### src/rtl/generator_pwm_multi.sv
// Multi-channel PWM generator: one shared period counter, per-channel duty compare,
// direction dead-time FSM. Define PWM_RAMP_EN to slew-limit duty changes per period.
module generator_pwm_multi #(
    parameter int NUM_CH     = 2,
    parameter int CNT_W      = 12,
    parameter int PERIOD_RST = 999,
    parameter int DEAD_CYC   = 50,
    parameter int RAMP_STEP  = 8
) (
    input  logic                    clock,
    input  logic                    reset_n,
    input  logic                    activ,
    input  logic [CNT_W-1:0]        period,
    input  logic [NUM_CH*CNT_W-1:0] duty,
    input  logic [NUM_CH-1:0]       dir,
    output logic [NUM_CH-1:0]       pwm_a,
    output logic [NUM_CH-1:0]       pwm_b,
    output logic [CNT_W-1:0]        cnt_out,
    output logic                    period_start
);
    localparam int DEAD_W = (DEAD_CYC > 1) ? $clog2(DEAD_CYC) : 1;
    localparam logic [DEAD_W-1:0] DEAD_LD = DEAD_W'(DEAD_CYC - 1);
`ifdef PWM_RAMP_EN
    localparam logic [CNT_W-1:0] STEP = CNT_W'(RAMP_STEP);
`endif

    typedef enum logic {S_RUN = 1'b0, S_DEAD = 1'b1} ch_state_e;

    logic [CNT_W-1:0]  r_cnt;
    logic [CNT_W-1:0]  r_period_act;
    logic              w_wrap;
    logic [NUM_CH-1:0] w_a_nxt;
    logic [NUM_CH-1:0] w_b_nxt;
    logic [NUM_CH-1:0] r_pwm_a;
    logic [NUM_CH-1:0] r_pwm_b;

    assign w_wrap = (r_cnt == r_period_act);

    // Period shadow loads only at the wrap so a new period never truncates a running one.
    always_ff @(posedge clock or negedge reset_n) begin
        if (!reset_n) begin
            r_cnt        <= '0;
            r_period_act <= CNT_W'(PERIOD_RST);
        end else if (!activ) begin
            r_cnt        <= '0;
            r_period_act <= period;
        end else if (w_wrap) begin
            r_cnt        <= '0;
            r_period_act <= period;
        end else begin
            r_cnt <= r_cnt + CNT_W'(1);
        end
    end

    genvar i;
    generate
        for (i = 0; i < NUM_CH; i++) begin : g_ch
            logic [CNT_W-1:0]  r_duty;
            logic [CNT_W-1:0]  w_tgt;
            logic              w_raw;
            ch_state_e         r_state;
            ch_state_e         w_state_nxt;
            logic              r_dir;
            logic              w_dir_nxt;
            logic [DEAD_W-1:0] r_dead;
            logic [DEAD_W-1:0] w_dead_nxt;

            assign w_tgt = duty[i*CNT_W +: CNT_W];
            assign w_raw = (r_cnt < r_duty);

            always_comb begin
                w_state_nxt = r_state;
                w_dir_nxt   = r_dir;
                w_dead_nxt  = r_dead;
                case (r_state)
                    S_RUN: begin
                        if (dir[i] != r_dir) begin
                            w_state_nxt = S_DEAD;
                            w_dead_nxt  = DEAD_LD;
                        end
                    end
                    S_DEAD: begin
                        if (r_dead == '0) begin
                            w_state_nxt = S_RUN;
                            w_dir_nxt   = dir[i];
                        end else begin
                            w_dead_nxt = r_dead - DEAD_W'(1);
                        end
                    end
                    default: w_state_nxt = S_RUN;
                endcase
            end

            always_ff @(posedge clock or negedge reset_n) begin
                if (!reset_n) begin
                    r_state <= S_RUN;
                    r_dir   <= 1'b0;
                    r_dead  <= '0;
                end else begin
                    r_state <= w_state_nxt;
                    r_dir   <= w_dir_nxt;
                    r_dead  <= w_dead_nxt;
                end
            end

            // Next-state gating blanks the outputs on the very edge the reversal is seen.
            assign w_a_nxt[i] = activ & (w_state_nxt == S_RUN) & ~w_dir_nxt & w_raw;
            assign w_b_nxt[i] = activ & (w_state_nxt == S_RUN) &  w_dir_nxt & w_raw;

`ifdef PWM_RAMP_EN
            logic             w_restart;
            logic [CNT_W-1:0] w_ramp;

            assign w_restart = (r_state == S_DEAD) && (r_dead == '0) && (dir[i] != r_dir);

            always_comb begin
                w_ramp = w_tgt;
                if (w_tgt > r_duty && (w_tgt - r_duty) > STEP)
                    w_ramp = r_duty + STEP;
                else if (r_duty > w_tgt && (r_duty - w_tgt) > STEP)
                    w_ramp = r_duty - STEP;
            end

            always_ff @(posedge clock or negedge reset_n) begin
                if (!reset_n)
                    r_duty <= '0;
                else if (!activ)
                    r_duty <= w_tgt;
                else if (w_restart)
                    r_duty <= '0;
                else if (w_wrap)
                    r_duty <= w_ramp;
            end
`else
            always_ff @(posedge clock or negedge reset_n) begin
                if (!reset_n)
                    r_duty <= '0;
                else if (!activ || w_wrap)
                    r_duty <= w_tgt;
            end
`endif
        end
    endgenerate

    always_ff @(posedge clock or negedge reset_n) begin
        if (!reset_n) begin
            r_pwm_a <= '0;
            r_pwm_b <= '0;
        end else begin
            r_pwm_a <= w_a_nxt;
            r_pwm_b <= w_b_nxt;
        end
    end

    assign pwm_a        = r_pwm_a;
    assign pwm_b        = r_pwm_b;
    assign cnt_out      = r_cnt;
    assign period_start = activ & reset_n & (r_cnt == '0);

endmodule

### config.mk
export PLATFORM = ihp-sg13g2
export DESIGN_NAME = generator_pwm_multi
export DESIGN_NICKNAME = d
export VERILOG_FILES = /design/src/rtl/generator_pwm_multi.sv
export SDC_FILE = /design/constraint.sdc
export NUM_CORES = 1
export LEC_CHECK = 0
export BUFFER_PORTS_ARGS = -buffer_cell sg13g2_buf_1
export CAP_MARGIN = 20
export CORE_ASPECT_RATIO = 0.5
export CORE_MARGIN = 22
export CORE_UTILIZATION = 34
export CTS_CLUSTER_DIAMETER = 150
export CTS_CLUSTER_SIZE = 8
export DETAILED_ROUTE_END_ITERATION = 10
export HOLD_SLACK_MARGIN = 0.08
export PLACE_DENSITY = 0.61
export SLEW_MARGIN = 5
export SYNTH_ARGS = -nofsm -noshare
export SYNTH_HDL_FRONTEND = slang
export SYNTH_SLANG_ARGS = --single-unit
### constraint.sdc
create_clock -name clock -period 1.6 [get_ports clock]
set_input_delay 0.08 -clock clock [delete_from_list [all_inputs] [get_ports clock]]
set_output_delay 0.08 -clock clock [all_outputs]
set_load 0.02 [all_outputs]
Word-level counts from Yosys, hierarchy flattened
Cells that the tools add are included.
{"block": "totals", "reg_bits": 68, "input_bits": 41, "out_inout_bits": 17, "word_cells": 70}
{"block": "classes", "addsub": 3, "order_cmp": 2, "eq_ne": 8, "n_mux": 20, "n_bitwise": 18, "reduce_logical": 7}
{"cell": "2-to-1 mux 12 bit", "count": 4}
{"cell": "less-than comparator 12 bit", "count": 2}
{"cell": "2-to-1 mux 6 bit", "count": 4}
{"cell": "case mux 6 bit (2 select lines)", "count": 2}
{"cell": "adder 12 x 1 -> 12 bit, second input constant", "count": 1}
{"cell": "AND 1 bit", "count": 12}
{"cell": "== test 12 bit", "count": 1}
{"cell": "logical NOT 12 bit", "count": 1}
{"cell": "logical NOT 6 bit", "count": 2}
{"cell": "subtractor 6 x 1 -> 6 bit, second input constant", "count": 2}
{"cell": "2-to-1 mux 1 bit", "count": 8}
{"cell": "!= test 2 bit, second input constant", "count": 4}
{"cell": "inverter 1 bit", "count": 6}
{"cell": "case mux 1 bit (2 select lines)", "count": 2}
{"cell": "AND reduction 2 bit", "count": 2}
{"cell": "!= test 1 bit", "count": 2}
{"cell": "!= test 2 x 1 -> 1 bit, second input constant", "count": 1}
{"cell": "logical NOT 1 bit", "count": 1}
{"cell": "logical OR 1 bit", "count": 1}

Longest topological paths before layout
Gate-level depths: netlist (run 1).
{"block": "depth", "word_depth": 7, "mapped_depth": 8, "depth_no_buf": 5}

Worst setup path before layout (run 1)
Ideal clock, no wire load.
{"block": "synth_timing", "kind": "reg2reg", "start": "register r_cnt[4] (netlist: cnt_out[4])", "end": "register g_ch[0].r_duty[9]", "setup_ns": 0.122, "t_arrival_ns": 1.081, "path_slack_ns": 0.398, "path_stages_with_launch": 9, "n_path_buf": 3, "path_cell_list": "dfrbpq_1 -> buf_4 -> xor2_1 -> nor4_1 -> nand3_1 -> nand2_2 -> buf_8 -> buf_8 -> mux2_1"}
{"block": "synth_between", "elab_chain_cells": 2}
{"item": "start: declaration", "line": "29", "text": "logic [CNT_W-1:0] r_cnt;"}
{"item": "start signal: assignment", "line": "51", "text": "r_cnt <= r_cnt + CNT_W'(1);"}
{"item": "== test 12 bit", "line": "37", "text": "assign w_wrap = (r_cnt == r_period_act);"}
{"item": "logical OR 1 bit", "line": "138", "text": "else if (!activ || w_wrap)"}
{"item": "end signal: assignment", "line": "139", "text": "r_duty <= w_tgt;"}
{"item": "end: declaration", "line": "58", "text": "logic [CNT_W-1:0] r_duty;"}
Every way passes these cells.
A chain may end at the register's enable or synchronous reset.

Final worst setup path (run 1)
{"block": "layout_timing", "start": "register r_cnt[10] (netlist: cnt_out[10])", "end": "register g_ch[1].r_duty[8]"}
{"block": "layout_between", "elab_chain_cells": 2}
{"item": "== test 12 bit", "line": "37"}
{"item": "logical OR 1 bit", "line": "138"}
{"item": "end signal: assignment", "line": "139"}
{"item": "end: declaration", "line": "58"}
Every way passes these cells.

==> results of run 1 <==
sequential cells by signal, indices dropped and copies added (netlist names):
name          cells
g_ch.r_duty      24
cnt_out          12
g_ch.r_dead      12
r_period_act     12
g_ch.r_dir        2
g_ch.r_state      2
pwm_a             2
pwm_b             2
metrics by stage:
stage / total power [mW] / setup WS (ns) / util / cell area (sq um)
global placement: 3.05 / 0.204 / 0.376 / 6900
finish: 5.23 / 0.202 / 0.456 / 8350
CTS: 5.26 / 0.161 / 0.456 / 8350
detailed placement: 3.06 / 0.198 / 0.376 / 6900
global route: 5.40 / 0.0886 / 0.456 / 8350
floorplan: 2.92 / 0.398 / - / 6410
cells by family (layout without fill, tap and decap cells):
| logic type | Yosys count | in the layout | share of synthesized area |
|---|---|---|---|
| xor gates and xnor gates | 28 | 28 | 0.0634 |
| AOI/OAI and AO/OA | 35 | 35 | 0.0580 |
| DFF | 68 | 68 | 0.519 |
| buffers and inverters | 41 | 188 | 0.0540 |
| muxes | 39 | 39 | 0.111 |
| and+or+nand+nor | 133 | 133 | 0.195 |
timing repair:
action | in CTS | in global routing
gates resized for setup | 0 | 0
endpoints found under the hold margin | 40 | 0
hold buffers | 39 | 0
cell usage after synthesis:
cell,n
nor2_1,25
a21oi_1,10
o21ai_1,14
xnor2_1,16
inv_1,25
nand2_1,14
and2_1,6
or3_1,1
and4_1,5
buf_1,1
nand2_2,1
or3_2,1
nand3_1,5
nand4_1,5
mux2_1,38
a221oi_1,8
a21o_1,3
or2_1,6
or2_2,1
nand2b_1,20
buf_2,6
xor2_1,12
or4_1,1
nor4_2,1
and3_1,3
nor2b_1,20
dfrbpq_1,68
mux2_2,1
buf_4,7
nor3_1,3
buf_8,2
nor4_1,13
nand3b_1,1
and4_2,1
metal layers:
metal   part of all wire  vias up  GRT usage  wire [um]
Metal5           0.00075        -          0          9
Metal4             0.018        2          0        212
Metal3              0.41       32     0.0774       4970
Metal2              0.57     1245      0.134       6880
Metal1                 -     1510          -          -
power by group:
| part | internal (mW) | switching [mW] |
|---|---|---|
| Sequential | 2.51 | 0.111 |
| Clock | 1.52 | 0.616 |
| Combinational | 0.280 | 0.198 |
| Total | 4.31 | 0.925 |
cells in the final DEF, fill, tap and decap left out, types with 2 or more instances in the layout:
cell / count
buf_1: 93
dfrbpq_1: 68
dlygate4sd3_1: 39
mux2_1: 38
inv_1: 37
nor2_1: 25
nor2b_1: 20
nand2b_1: 20
xnor2_1: 16
buf_16: 16
nand2_1: 14
o21ai_1: 14
nor4_1: 13
xor2_1: 12
a21oi_1: 10
a221oi_1: 8
and2_1: 6
or2_1: 6
and4_1: 5
nand4_1: 5
nand3_1: 5
and3_1: 3
nor3_1: 3
a21o_1: 3
buf_2: 2
worst register-to-register path, stage by stage (launching register included):
cell and delay (ns):
dfrbpq_1 0.27, xor2_1 0.12, nor4_1 0.19, nand3_1 0.12
nand2_2 0.13, buf_1 0.24, mux2_1 0.21
path summary, 6_finish.rpt:
kind,endpoint,slack [ns]
worst max register to register,g_ch[1].r_duty[8],0.20
max in group asynchronous,g_ch[0].r_duty[9],0.98
worst max-delay path,g_ch[1].r_duty[8],0.20
worst min-delay path,g_ch[1].r_dead[0],0.24
min in group clock,g_ch[0].r_dead[3],0.31
worst min register to register,g_ch[0].r_dead[3],0.31
final cells by class:
| type | instances | share of cell area |
|---|---|---|
| sequential | 68 | 0.399 |
| multi-input combinational | 235 | 0.328 |
| timing repair buffer | 134 | 0.159 |
| clock buffer | 17 | 0.0898 |
| inverter | 25 | 0.0163 |
| clock inverter | 12 | 0.00782 |
==> summary.txt, run 1 <==
Outcome
  • Status: finished, violations left
  • Failing checks: fanout limit

Worst setup path
  • Worst-path cell chain: xor2_1, nor4_1, nand3_1, nand2_2, buf_1, mux2_1
  • Critical path's slowest cell: dfrbpq_1
  • Worst setup EP type: flop
  • CP Launch Type: flop
  • Timing startpoint of the critical path: cnt_out[10]
  • CP max FO: 8
  • Worst path arrival time: 1.57 ns
  • CP Class: reg -> reg
  • CP top delay family: simple AND/OR/NAND/NOR gates
  • CP peak stage delay: 0.27 ns
  • RR Startpoint: cnt_out[10]
  • Critical Path RT: 1.77 ns
  • R2R cell count: 6
  • Critical Path Stages: 6
  • Worst path bufs/invs: 1

Logic synthesis
  • Synth top area share: 0.519
  • Post-synth cell types: 34
  • Mapped Cells: 344
  • Register area share after synthesis: 0.519
  • Synth Cell Area: 6410 sq um
  • Synthesized area per cell: 18.6 sq um
  • Synth top area cells: dfrbpq_1, mux2_1, xnor2_1
  • Post-Syn Nets: 385
  • Yosys top cell by area: dfrbpq_1
  • Warnings, synthesis: 1
  • Flops & latches, synth: 68

Global route
  • Vias in the first global route: 3011
  • Largest net degree at the start of global routing: 17
  • Tot GR Track Use: 0.0511
  • First-pass GRT wire length: 19.4 mm
  • Total gr overflow: 0
  • Antenna violations before repair: 0

Detailed routing
  • Routed len/inst: 24.6 um
  • Residual DRC: 0
  • DRT iter0 DRCs: 108
  • WL final: 12.1 mm
  • Detail Route Antenna Nets: 0
  • Via-to-Cell Ratio: 5.68
  • Via count: 2789
  • Drt pass-1 iters: 4

Cells and area
  • Ratio of cells with drive above 1 in the final layout: 0.0509
  • Fill cells: 1061
  • Finished Layout Cells: 491
  • Area of the multi-input gates: 2740 sq um
  • Reg area: 3330 sq um
  • Nets: 522
  • Layout area overhead: 30.2%
  • Ant. Diodes: 0

Clocking
  • H-tree levels: 4
  • Clock-pin slew on the worst setup and hold paths: 0.03 ns
  • Clk sinks: 68
  • Clock latency at the later pin of the worst-skew pair: 0.30 ns
  • Root buffer cell: buf_8
  • Maximum buffer depth of the clock tree: 2
  • Postcts setup bufs: 0
  • CTS tree: built
  • CTS Buf Count: 17

STA
  • Final period util: 0.874
  • Min cycle time layout: 1.40 ns
  • Setup-failing EPs final: 0
  • Actual slew at the worst max-slew pin: 0.318 ns
  • Setup TNS: 0 ns
  • Hold Fails Final Rpt: 0
  • Worst clock skew: 0.00603 ns
  • Max_slew headroom: 0.873
  • Fmax: 0.715 GHz
  • RSZ-0062 raised after global routing: no
  • Max-fanout violation count: 1
  • Final Max Slew Viols: 0
  • Hold slack: 0.238 ns

Worst hold path
  • Type of the most critical hold path: in -> async

Floorplan
  • Die width: 238 um
  • Ports: 58
  • Die height: 141 um
  • Die area: 33600 sq um
  • Starting density of the core: 0.350
  • CORE AREA: 18300 sq um
  • Row Count: 25
  • Well Taps: 0

Placement
  • Post-DP HPWL: 9.14 mm
  • Buffers on Ports: 57
  • Dpl cells: 423
  • Gpl congestion: 0.476

Power and ir drop
  • Power Density: 627 nW/um^2
  • Leakage: 685 nW
  • Worst vdd ir: 17.4 mV

Flow run
  • Max-cap violation count: 0
Power figures use the tool's default switching activity.
==> inputs of run 2 (changes only) <==
Settings changed: GPL_TIMING_DRIVEN set to 0.
==> run 2 against run 1 <==
The flow still finishes with violations (fanout limit). Utilization rose by 1.1 points. Register-to-register slack worse by 0.13 ns. Hold slack lost 0.081 ns. Flip-flop and latch count is the same. Critical path type unchanged. Largest cell class unchanged.
==> summary.txt, run 2 (synthesis results as in run 1) <==
STA
  • Final setup margin: 0.0750 ns
  • Hold slack: 0.156 ns
  • Hold Fails Final Rpt: 0
  • Final period util: 0.953
  • Max-fanout violation count: 1
  • Setup-failing EPs final: 0
  • Fmax: 0.656 GHz
  • Max_slew headroom: 0.831
  • Actual slew at the worst max-slew pin: 0.424 ns
  • Min cycle time layout: 1.53 ns
  • Worst clock skew: 0.0114 ns
  • Setup TNS: 0 ns
  • Final Max Slew Viols: 0

Outcome
  • Status: finished, violations left
  • Failing checks: fanout limit

Detailed routing
  • Residual DRC: 0
  • Routed len/inst: 26.1 um
  • Metal3 routed WL: 5.21 mm
  • Via count: 2842
  • Via-to-Cell Ratio: 5.75
  • Metal2 WL: 7.53 mm
  • DR WL Metal4: 162 um
  • Top Metal Used: Metal4
  • Detail Route Antenna Nets: 0
  • WL final: 12.9 mm
  • DRT iter0 DRCs: 113
  • Drt pass-1 iters: 4

Cells and area
  • Fin util: 0.466
  • Commonest non-fill, non-tap cell in the layout: buf_1
  • Nets: 525
  • Ant. Diodes: 0
  • Design area: 8540 sq um
  • Fill cells: 1036
  • Ratio of cells with drive above 1 in the final layout: 0.101
  • Most flop-heavy register: g_ch.r_duty
  • Finished Layout Cells: 494
  • Most frequent cells in the layout: buf_1, dfrbpq_1, dlygate4sd3_1, mux2_1, inv_1
  • Max reg flops: 24
  • Layout area overhead: 33.2%

Global route
  • First-pass GRT wire length: 20.5 mm
  • Vias in the first global route: 3054
  • Antenna violations before repair: 0
  • Tot GR Track Use: 0.0538
  • Total gr overflow: 0
  • Largest net degree at the start of global routing: 17

Placement
  • Dpl cells: 425
  • Gpl congestion: 0.475
  • Placed Area: 7000 sq um
  • Post-DP HPWL: 9.65 mm
  • Buffers on Ports: 57
  • Pre-CTS setup slack: -0.450 ns

Power and ir drop
  • Pwr Total: 5.26 mW
  • Worst vdd ir: 7.00 mV
  • Leakage: 682 nW
  • Power Density: 615 nW/um^2

Worst setup path
  • Reg2reg end: g_ch[0].r_duty[4]
  • CP max FO: 8
  • Worst path arrival time: 1.69 ns
  • Worst setup EP type: flop
  • R2R cell count: 11
  • Worst-path cell chain: buf_4, buf_4, xnor2_1, nor4_2, nand3_1, nand2_2, buf_8, buf_4, buf_8, buf_8, mux2_1
  • CP peak stage delay: 0.19 ns
  • RR Startpoint: cnt_out[1]
  • Crit path to: g_ch[0].r_duty[4]
  • CP Launch Type: flop
  • Critical path's slowest cell: dfrbpq_1
  • Critical Path RT: 1.77 ns
  • Timing startpoint of the critical path: cnt_out[1]
  • CP Class: reg -> reg
  • Reg2Reg Setup Slack: 0.07 ns

Clocking
  • Clock latency at the later pin of the worst-skew pair: 0.30 ns
  • Clk sinks: 68
  • Maximum buffer depth of the clock tree: 2
  • CTS tree: built
  • Clock-pin slew on the worst setup and hold paths: 0.03 ns
  • Root buffer cell: buf_8
  • CTS Buf Count: 17
  • H-tree levels: 4

Floorplan
  • Ports: 58
  • Die width: 238 um
  • Well Taps: 0
  • Row Count: 25
  • Starting density of the core: 0.350
  • Die area: 33600 sq um
  • CORE AREA: 18300 sq um
  • Die height: 141 um

Worst hold path
  • Type of the most critical hold path: in -> async

Flow run
  • Max-cap violation count: 0
## run 2: changes by cell type in the layout (fill, tap and decap cells not counted), sizes merged
cell,change
buf,+3
## run 2: worst min-delay path by stage
stage	slack, ns	from	to	cells past startpoint
6_report	0.16	reset_n	g_ch[1].r_duty[8]	2
3_3_place_gp	0.27	period[10]	r_period_act[10]	2
5_1_grt	0.19	reset_n	g_ch[1].r_duty[8]	2
3_5_place_dp	0.27	period[10]	r_period_act[10]	2
4_1_cts	0.16	reset_n	g_ch[1].r_duty[8]	2
2_1_floorplan	0.18	reset_n	cnt_out[0]	0
## run 2: where the power goes
group	switching, mW	total [mW]	internal [mW]
clock network	0.617	2.13	1.52
logic	0.212	0.508	0.296
registers	0.107	2.62	2.51
total	0.935	5.26	4.32
## run 2: metal layers
layer,GRT usage,vias up
Metal4,0,0
Metal3,0.0783,35
Metal1,-,1529
Metal2,0.146,1278
Metal5,0,-
## run 2: area by class of cell
class	count	area [sq um]	area share
Buffer	16	210	0.0246
Clock buffer	17	749	0.0877
Clock inverter	12	65.3	0.00765
Inverter	25	136	0.0159
Multi-Input combinational cell	235	2760	0.323
Sequential cell	68	3330	0.390
Timing Repair Buffer	121	1290	0.151
## run 2: worst max-delay path, delay by kind of cell (launching register included)
kind | cells | cell delay (ns)
buf+inv | 6 | 0.59
simple gates | 3 | 0.37
flops | 1 | 0.19
mux | 1 | 0.16
xor+xnor | 1 | 0.09
## run 2: repair_timing
action,4_1_cts,5_1_grt
setup buffers,0,1
pin swaps,1,3
endpoints found under the hold margin,40,0
hold buffers,39,0
resized for setup,14,5
gates cloned,0,0
endpoints found under the setup margin,42,22
==> inputs of run 3 (changes only) <==
Settings changed: CORE_UTILIZATION 34 to 25, PLACE_DENSITY 0.61 to 0.49.
==> run 3 against run 2 <==
The run still ends with fanout limit unresolved. Die area is 27% higher. Sequential power barely moved. Via count decreased by 1.0%. Combinational power up 1%. Utilization is 12 points lower. Hold slack improved by 0.15 ns. Final area rose by 0.40%. Register-to-register slack improved by 0.03 ns. Flip-flop and latch count is the same. Global-route usage shrank 1.0 points. Critical endpoint is now g_ch[1].r_duty[5].
==> summary.txt, run 3 (synthesis results as in run 1) <==
Detailed routing
  • DRT iter0 DRCs: 76
  • Residual DRC: 0
  • Top Metal Used: Metal4
  • Via-to-Cell Ratio: 5.68
  • DR WL Metal4: 260 um
  • Metal2 WL: 7.99 mm
  • Detail Route Antenna Nets: 0
  • Via count: 2813
  • Metal3 routed WL: 5.33 mm
  • WL final: 13.6 mm
  • Routed len/inst: 27.4 um
  • Drt pass-1 iters: 4

Global route
  • Vias in the first global route: 3075
  • First-pass GRT wire length: 20.6 mm
  • Largest net degree at the start of global routing: 17
  • Antenna violations before repair: 0
  • Total gr overflow: 0
  • Tot GR Track Use: 0.0436

Cells and area
  • Nets: 526
  • Most flop-heavy register: g_ch.r_duty
  • Layout area overhead: 33.7%
  • Fill cells: 1596
  • Most frequent cells in the layout: buf_1, dfrbpq_1, dlygate4sd3_1, mux2_1, inv_1
  • Ratio of cells with drive above 1 in the final layout: 0.105
  • Commonest non-fill, non-tap cell in the layout: buf_1
  • Ant. Diodes: 0
  • Fin util: 0.346
  • Max reg flops: 24

Worst setup path
  • Timing startpoint of the critical path: cnt_out[6]
  • Reg2Reg Setup Slack: 0.10 ns
  • CP peak stage delay: 0.19 ns
  • CP max FO: 8
  • Worst setup EP type: flop
  • Crit path to: g_ch[1].r_duty[5]
  • CP Launch Type: flop
  • CP top delay family: buffers and inverters
  • Critical Path Stages: 10
  • Reg2reg end: g_ch[1].r_duty[5]
  • Critical Path RT: 1.77 ns
  • RR Startpoint: cnt_out[6]
  • Critical path's slowest cell: dfrbpq_1
  • Most frequent cell on the critical path: buf_4
  • Worst-path cell chain: buf_4, buf_2, xnor2_1, nor4_2, nand3_1, nand2_2, buf_1, buf_4, buf_4, mux2_1
  • R2R cell count: 10
  • Worst path arrival time: 1.67 ns
  • CP Class: reg -> reg
  • Worst path bufs/invs: 5

STA
  • Worst clock skew: 0.00573 ns
  • Final Max Slew Viols: 0
  • Setup TNS: 0 ns
  • Actual slew at the worst max-slew pin: 0.457 ns
  • Max_slew headroom: 0.818
  • Hold Fails Final Rpt: 0
  • Setup-failing EPs final: 0
  • Min cycle time layout: 1.50 ns
  • Hold slack: 0.303 ns
  • Final period util: 0.935
  • Fmax: 0.668 GHz
  • Max-fanout violation count: 1

Placement
  • Buffers on Ports: 57
  • Post-DP HPWL: 10.2 mm
  • Gpl congestion: 0.468

Power and ir drop
  • Worst vdd ir: 4.19 mV
  • Leakage: 1070 nW
  • Power Density: 614 nW/um^2

Outcome
  • Failing checks: fanout limit
  • Status: finished, violations left

Worst hold path
  • Worst Hold Path Cells: 2
  • Type of the most critical hold path: reg -> reg

Floorplan
  • Well Taps: 0
  • Die area: 42500 sq um
  • Starting density of the core: 0.259
  • Die width: 271 um
  • Ports: 58
  • Row Count: 29
  • CORE AREA: 24800 sq um
  • Die height: 157 um

Clocking
  • H-tree levels: 4
  • Maximum buffer depth of the clock tree: 2
  • Clock-pin slew on the worst setup and hold paths: 0.03 ns
  • CTS Buf Count: 17
  • Clk sinks: 68
  • CTS tree: built
  • Clock latency at the later pin of the worst-skew pair: 0.30 ns
  • Root buffer cell: buf_8

Flow run
  • Max-cap violation count: 0
-- run 3: cell types whose count changed in the layout (fill, tap and decap cells not counted) --
cell and change:
buf_8 +1, buf_2 -1, buf_1 +1, nor4_2 +1, dfrbpq_1 -1, nor4_1 -1, dfrbpq_2 +1
-- run 3: final cells by class --
cell class | instances | area (sq um) | share of cell area
buffer | 16 | 210 | 0.0245
sequential | 68 | 3330 | 0.389
timing repair buffer | 122 | 1310 | 0.153
multi-input combinational | 235 | 2770 | 0.323
clock buffer | 17 | 749 | 0.0874
inverter | 25 | 136 | 0.0159
clock inverter | 12 | 65.3 | 0.00762
-- run 3: how the worst min path moves through the flow --
stage	from	end	slack, ns
after floorplan	reset_n	cnt_out[0]	0.18
after global placement	period[10]	r_period_act[10]	0.27
after detailed placement	duty[3]	g_ch[0].r_duty[3]	0.27
after CTS	g_ch[1].r_dead[3]	g_ch[1].r_dead[3]	0.30
after global routing	duty[3]	g_ch[0].r_duty[3]	0.32
final	g_ch[1].r_dead[3]	g_ch[1].r_dead[3]	0.30
-- run 3: where the power goes --
part           switching [mW]  total (mW)  internal (mW)
Sequential              0.106        2.62           2.51
Combinational           0.215       0.514          0.299
Clock                   0.618        2.14           1.52
-- run 3: layer usage --
layer | up-vias | global-route usage
Metal2 | 1251 | 0.118
Metal3 | 38 | 0.0633
Metal5 | - | 0
Metal1 | 1524 | -
Metal4 | 0 | 0
-- run 3: worst register-to-register path, stage by stage (launching register included) --
cell	delay, ns
dfrbpq_1	0.19
buf_4	0.09
buf_2	0.12
xnor2_1	0.10
nor4_2	0.17
nand3_1	0.11
nand2_2	0.08
buf_1	0.08
buf_4	0.10
buf_4	0.14
mux2_1	0.18
-- run 3: what timing repair did --
item,in CTS,in global routing
setup buffers,0,2
hold buffers,39,0
pin swaps,1,2
setup endpoints to repair,42,33
gates resized for setup,15,8
hold endpoints to repair,40,0
-- run 3: stage by stage --
stage / power [mW] / setup slack (ns) / area, sq um / instances
after floorplan: 2.92 / 0.398 / 6410 / 344
after global placement: 3.06 / -0.698 / 6830 / 401
after detailed placement: 3.08 / -0.497 / 7000 / 425
after CTS: 5.30 / -0.00762 / 8510 / 493
after global routing: 5.44 / -0.0135 / 8580 / 495
final: 5.26 / 0.104 / 8580 / 495
